<file path="src/rtl/ifetch.sv">
// rtl/ifetch.sv - Instruction fetch stage: in-order imem requests, PC-tagged buffer, redirect discard
module ifetch #(
  parameter int DEPTH = 2
) (
  input  logic        clk,
  input  logic        rst,
  input  logic [15:0] pc_in,
  output logic [15:0] nextpc,
  input  logic        redirect_valid,
  input  logic [15:0] redirect_pc,
  output logic        imem_req_valid,
  output logic [15:0] imem_req_addr,
  input  logic        imem_req_ready,
  input  logic        imem_resp_valid,
  input  logic [15:0] imem_resp_data,
  output logic        if_valid,
  output logic [15:0] if_instr,
  output logic [15:0] if_pc,
  input  logic        if_ready
);
  localparam int AW = $clog2(DEPTH);
  localparam int CW = AW + 1;

  logic [15:0]      pc_q    [DEPTH];
  logic [15:0]      instr_q [DEPTH];
  logic [DEPTH-1:0] filled_q, filled_d;
  logic [AW-1:0]    head_q, tail_q, fill_q;
  logic [CW-1:0]    cnt_q, cnt_d;
  logic [CW-1:0]    pend_q, pend_d;
  logic [CW-1:0]    drop_q, drop_d;
  logic [CW-1:0]    owed;
  logic             fire, deq, resp_drop, resp_fill;

  assign imem_req_valid = !rst && !redirect_valid &&
                          (({1'b0, cnt_q} + {1'b0, drop_q}) < (CW+1)'(DEPTH));
  assign imem_req_addr  = pc_in;
  assign fire           = imem_req_valid && imem_req_ready;

  assign nextpc = redirect_valid ? redirect_pc :
                  fire           ? pc_in + 16'd2 : pc_in;

  assign if_valid = filled_q[head_q] && !redirect_valid;
  assign if_instr = instr_q[head_q];
  assign if_pc    = pc_q[head_q];
  assign deq      = if_valid && if_ready;

  // pend_q counts allocated entries still waiting for data; stale responses are served first
  assign resp_drop = imem_resp_valid && (drop_q != '0);
  assign resp_fill = imem_resp_valid && (drop_q == '0) && (pend_q != '0) && !redirect_valid;
  assign owed      = drop_q + pend_q;

  always_comb begin
    cnt_d    = cnt_q;
    pend_d   = pend_q;
    drop_d   = drop_q;
    filled_d = filled_q;
    if (redirect_valid) begin
      cnt_d    = '0;
      pend_d   = '0;
      filled_d = '0;
      drop_d   = (imem_resp_valid && (owed != '0)) ? owed - CW'(1) : owed;
    end else begin
      cnt_d  = cnt_q + CW'(fire) - CW'(deq);
      pend_d = pend_q + CW'(fire) - CW'(resp_fill);
      drop_d = drop_q - CW'(resp_drop);
      if (resp_fill) filled_d[fill_q] = 1'b1;
      if (deq)       filled_d[head_q] = 1'b0;
    end
  end

  always_ff @(posedge clk or posedge rst) begin
    if (rst) begin
      cnt_q    <= '0;
      pend_q   <= '0;
      drop_q   <= '0;
      filled_q <= '0;
      head_q   <= '0;
      tail_q   <= '0;
      fill_q   <= '0;
      for (int i = 0; i < DEPTH; i++) begin
        pc_q[i]    <= '0;
        instr_q[i] <= '0;
      end
    end else begin
      cnt_q    <= cnt_d;
      pend_q   <= pend_d;
      drop_q   <= drop_d;
      filled_q <= filled_d;
      if (redirect_valid) begin
        head_q <= '0;
        tail_q <= '0;
        fill_q <= '0;
      end else begin
        if (fire) begin
          pc_q[tail_q] <= pc_in;
          tail_q       <= tail_q + AW'(1);
        end
        if (resp_fill) begin
          instr_q[fill_q] <= imem_resp_data;
          fill_q          <= fill_q + AW'(1);
        end
        if (deq) head_q <= head_q + AW'(1);
      end
    end
  end

  // A response with nothing outstanding is illegal stimulus
  resp_owed_a: assert property (@(posedge clk) disable iff (rst)
    imem_resp_valid |-> (drop_q != '0 || pend_q != '0));

endmodule

</file>
<file path="config.mk">
export PLATFORM = asap7
export DESIGN_NAME = ifetch
export DESIGN_NICKNAME = d
export VERILOG_FILES = /design/src/rtl/ifetch.sv
export SDC_FILE = /design/constraint.sdc
export NUM_CORES = 1
export LEC_CHECK = 0
export BUFFER_PORTS_ARGS = -buffer_cell BUFx2_ASAP7_75t_R
export CORE_ASPECT_RATIO = 1.25
export CORE_UTILIZATION = 55
export CORNER = TC
export CTS_BUF_LIST = BUFx2_ASAP7_75t_R
export CTS_CLUSTER_SIZE = 8
export DETAILED_ROUTE_END_ITERATION = 12
export PLACE_DENSITY = 0.93
export SETUP_SLACK_MARGIN = 20.0
export SYNTH_ARGS = -nofsm -noshare
export SYNTH_HDL_FRONTEND = slang
export SYNTH_SLANG_ARGS = --single-unit
export TNS_END_PERCENT = 50
</file>
<file path="constraint.sdc">
# times in ps, capacitances in fF
create_clock -name clk -period 380 [get_ports clk]
set_input_delay 38 -clock clk [delete_from_list [all_inputs] [get_ports clk]]
set_output_delay 38 -clock clk [all_outputs]
set_load 1 [all_outputs]
</file>
# [After elaboration in Yosys (flattened, before gate mapping)]
# Cells that the tools add are included.
[totals] reg_bits=75 in_bits=54
[classes] n_addsub=12 n_lt_le_gt_ge=10 muxes=34 bitwise=7 reduce_logical=25
[ops] operator="two-way mux 16 bit" n=10
[ops] operator="bitwise mux 32 bit" n=2
[ops] operator="demux 16 bit (select 1 bit)" n=2
[ops] operator="adder 16 x 2 -> 16 bit, second input constant" n=1
[ops] operator="two-way mux 2 bit" n=8
[ops] operator="logical AND 1 bit" n=14
[ops] operator="nonzero test 2 bit" n=6
[ops] operator="two-way mux 1 bit" n=10
[ops] operator=">= comparator 2 bit, second input constant" n=3
[ops] operator="NOT 1 -> 2 bit" n=3
[ops] operator="subtractor 2 x 1 -> 2 bit" n=3
[ops] operator="adder 2 x 1 -> 2 bit" n=2
[ops] operator="less-than comparator 1 x 2 -> 1 bit, second input constant" n=2
[ops] operator="less-than comparator 2 x 1 -> 1 bit, second input constant" n=2
[ops] operator="AND reduction 2 bit" n=2
[ops] operator="adder 1 bit, second input constant" n=3
[ops] operator="adder 2 x 2 -> 3 bit" n=1
[ops] operator="less-than comparator 3 x 2 -> 1 bit, second input constant" n=1
[ops] operator="adder 2 bit" n=1
[ops] operator="bitwise AND 2 bit" n=1
[ops] operator="demux 1 bit (select 1 bit)" n=2
[ops] operator=">= comparator 1 bit, second input constant" n=2
[ops] operator="logical NOT 1 bit" n=2
[ops] operator="logical NOT 2 bit" n=1
[ops] operator="other kinds (4)" n=4

# [Logic depth before layout (Yosys ltp)]
[logic_depth] depth_word=10 mapped_depth=8 mapped_depth_nobuf=6

# [Worst setup path before layout]
# No wires, ideal clock.
[synth_timing] kind="register to output" startpoint="reg cnt_q[0]" endpoint="out nextpc[11]" arrival_time_ps=264.6 setup_slack_ps=77.4 stages_incl_launch_ff=8 n_path_buf=1 cell_sequence="DFFASRHQNx1 > NOR2x1 > OR5x2 > INVx4 > BUFx12f > AND4x1 > XOR2x1 > AO21x2"
[synth_between] elab_chain_cells=6
[synth_lines] item="start, declared" line="28" text="logic [CW-1:0] cnt_q, cnt_d;"
[synth_lines] item="start signal, assigned" line="85" text="cnt_q <= cnt_d;"
[synth_lines] item="adder 2 x 2 -> 3 bit" line="35" text="(({1'b0, cnt_q} + {1'b0, drop_q}) < (CW+1)'(DEPTH));"
[synth_lines] item="less-than comparator 3 x 2 -> 1 bit" line="35"
[synth_lines] item="logical AND 1 bit" line="34" text="assign imem_req_valid = !rst && !redirect_valid &&"
[synth_lines] item="via imem_req_valid" line="11" text="output logic imem_req_valid,"
[synth_lines] item="logical AND 1 bit" line="37" text="assign fire = imem_req_valid && imem_req_ready;"
[synth_lines] item="two-way mux 16 bit" line="40" text="fire ? pc_in + 16'd2 : pc_in;"
[synth_lines] item="two-way mux 16 bit" line="39" text="assign nextpc = redirect_valid ? redirect_pc :"
[synth_lines] item="end, declared" line="8" text="output logic [15:0] nextpc,"
# The timed path passes the listed nets, and every way through them passes these cells.

# [Worst setup path after layout]
[layout_timing] startpoint="reg cnt_q[1]" endpoint="out nextpc[14]"
[layout_between] elab_chain_cells=6
[layout_lines] item="adder 2 x 2 -> 3 bit" line="35"
[layout_lines] item="less-than comparator 3 x 2 -> 1 bit" line="35"
[layout_lines] item="logical AND 1 bit" line="34"
[layout_lines] item="logical AND 1 bit" line="37"
[layout_lines] item="two-way mux 16 bit" line="40"
[layout_lines] item="two-way mux 16 bit" line="39"
# Every way passes these cells.

==> out/qor.yml <==
floorplan:
  core_region_area_um2: 119
  floorplan.io_pins: 120
  die_h_um: 14.4
  die-width_um: 11.9
  fp.dieArea_um2: 171
  initial_utilization: 0.565
  rows: 45
global_routing:
  grt_use_m3: 0.225
  grt_use_m2: 0.225
  gr_layer_usage_m4: 0.0306
  grt_busiest_layer: "M2"
  grt_max_degree: 76
  global_route.usage.total: 0.107
  first_global_vias: 5150
  global_route_wire_length_before_repair_um: 2400
  overflow: 0
cells_and_area:
  antennaDiodeCount: 0
  mostFrequentLayoutCell: "BUFx2_ASAP7_75t_R"
  finalCoreUtilization: 0.720
  finalNetCount: 767
  final_cells: 808
  final.fill_count: 533
  layout_common_cells: "173 x BUFx2_ASAP7_75t_R, 86 x OA21x2_ASAP7_75t_R, 75 x DFFASRHQNx1_ASAP7_75t_R, 75 x TIEHIx1_ASAP7_75t_R, 71 x NAND2x1_ASAP7_75t_R"
  share_of_layout_cells_above_drive_strength_1: 0.499
  layout-area-overhead-vs-synth_pct: 27.4
critical_path:
  crit_path_end_kind: "output pin"
  crit_required_ps: 342
  arrival_ps: 357
  crit_path_start_kind: "flop"
  critPathKind: "reg2out"
  worst-path-max-fanout: 6
synthesis:
  combinational_family_with_the_most_area_after_synthesis: "simple AND/OR/NAND/NOR gates"
  yosysWarnings: 1
  synthSimpleGateAreaFrac: 0.237
  syn-instance-count: 488
  ffs_latches_synth: 75
  area_fraction_in_compound_gates_after_synthesis: 0.214
  seq_area_frac_synth: 0.422
  post_synth.cell_area_avg_um2: 0.138
  post_synth_num_cell_types: 41
  syn_area_um2: 67.4
  synth_xor_area_frac: 0.0398
  synthAdderAreaFrac: 0
drt:
  vias_per_cell: 6.65
  post_drt_wl_per_cell_um: 1.84
  num_vias: 5375
  drtAntennaViolNets: 0
  drt_first_iter_violations: 128
  wirelength_um: 1490
  firstDrtPassIters: 3
  drt_drc_violations_left: 0
sta:
  fmax_mhz: 2530
  worstMarginPinSlew_ps: 162
  relSlewSlack: 0.495
  layout_worst_path_cycle_share: 1.04
  post-route-worst-setup-slack_ps: -14.9
  hold_viol: 0
  hold_slack_ps: 2.90
  rsz0062_at_grt: "true"
  setup-violations-final: 15
  fin_crit_ps: 395
  final_max_slew_viol_count: 0
  clock-skew-final_ps: 9.16
status:
  violations: "setup timing"
  status: "complete, but fails checks"
pwr:
  p_total_w: 0.000823
  power_per_cell_area_nw_per_um2: 9580
  max-vdd-ir-drop_mv: 3.79
  power.static_leakage_nw: 64.7
clock_network:
  clk_latency_ps: 71
  clk_path_buf_depth: 2
  cts.htree.levels: 3
  cts-buffers-inserted: 9
  tritoncts: "built"
  clkTransAtPathRegs_ps: 46
  cts_root_buf: "BUFx2_ASAP7_75t_R"
  numClockSinks: 75
run:
  cap_violations: 0
placed_design:
  globalplace.congestion: 0.540
  placed_cells_incl_taps: 733
  dp_worst_setup_slack_ps: 43.4
  dp_hpwl_um: 1020
  port_buffers: 119
hold_path:
  hold_removal_path_class: "in2async"
==> layer usage <==
| layer | share of wire | up-vias | wire length, um |
|---|---|---|---|
| M7 | 0 | - | 0 |
| M6 | 0 | 0 | 0 |
| M5 | 0.052 | 0 | 77 |
| M4 | 0.12 | 78 | 180 |
| M3 | 0.53 | 422 | 780 |
| M2 | 0.30 | 2894 | 447 |
| M1 | - | 1981 | - |
==> kinds of logic (layout without fill, tap and decap cells) <==
family,after synthesis,count (layout)
other,1,75
AOI/OAI and AO/OA,137,137
and+or+nand+nor,173,173
xor gates and xnor gates,16,16
buffers and inverters,86,242
DFF,75,75
==> area by class of cell <==
class,instances,area (um2),share of cell area
clock buffer,9,0.656,0.00763
clock inverter,7,1.62,0.0188
inverter,36,1.69,0.0197
multi-input combinational,326,33.3,0.388
sequential,75,28.4,0.331
tap,90,2.62,0.0305
tie,75,3.28,0.0382
timing repair buffer,188,14.2,0.165
timing repair inverter,2,0.146,0.00170
==> critical path: stages (launching register included) <==
cell and delay, ps:
DFFASRHQNx1_ASAP7_75t_R 71, INVx1_ASAP7_75t_R 11, OR5x2_ASAP7_75t_R 77, INVx5_ASAP7_75t_R 17, AND3x4_ASAP7_75t_R 34, AND5x2_ASAP7_75t_R 37
AO221x2_ASAP7_75t_R 22, BUFx3_ASAP7_75t_R 18
==> stage by stage <==
step,TNS (ps),instance area [um2]
after floorplan,0,70.7
after global placement,0,79.0
after detailed placement,0,79.0
after CTS,-149,85.7
after global routing,-331,85.9
final,-143,85.9
==> cells in the mapped netlist, drive strengths merged <==
cell type,instances,share of area
AND2,37,0.048
AND3,17,0.024
AND4,10,0.015
AND5,7,0.012
AO21,22,0.029
AO22,2,0.0039
AO221,3,0.0067
AOI21,19,0.033
AOI221,1,0.0030
BUF,50,0.062
DFFASRHQN,75,0.42
INV,36,0.025
NAND2,73,0.096
NAND3,1,0.0024
NOR2,1,0.0013
NOR3,1,0.0024
OA21,86,0.13
OA211,2,0.0035
OA31,1,0.0032
OAI21,1,0.0017
OR2,3,0.0039
OR3,18,0.023
OR4,3,0.0045
OR5,2,0.0037
TIEHI,1,0.00065
XNOR2,5,0.012
XOR2,11,0.028
==> path summary, 6_finish.rpt <==
path                             start          end  slack, ps  cells past startpoint
min in group clk              pc_in[0]     pc_q[16]          5                      3
max in group asynchronous          rst     cnt_q[0]        312                      4
hold / removal                     rst    drop_q[1]          3                      4
hold reg to reg            instr_q[24]  instr_q[24]         66                      2
setup reg to reg             pend_q[1]  instr_q[26]         41                      5
setup / recovery              cnt_q[1]   nextpc[14]        -15                      7
==> report_power, final <==
part           switching (W)  internal (W)  total, W
combinational       0.000144      0.000200  0.000344
sequential         0.0000399      0.000299  0.000339
clock               0.000102     0.0000384  0.000141
total               0.000286      0.000537  0.000823
==> what timing repair did <==
item	in CTS	in global routing
endpoints found under the hold margin	50	4
gates cloned	2	0
hold buffers	49	3
pin swaps	7	1
setup buffers	5	0
resized for setup	10	1
setup endpoints to repair	15	15
==> sequential cells by signal, indices dropped and copies added (netlist names), 2 cells and up <==
register / flops
instr_q: 32
pc_q: 32
cnt_q: 2
drop_q: 2
filled_q: 2
pend_q: 2
(Power assumes the default switching activity.)
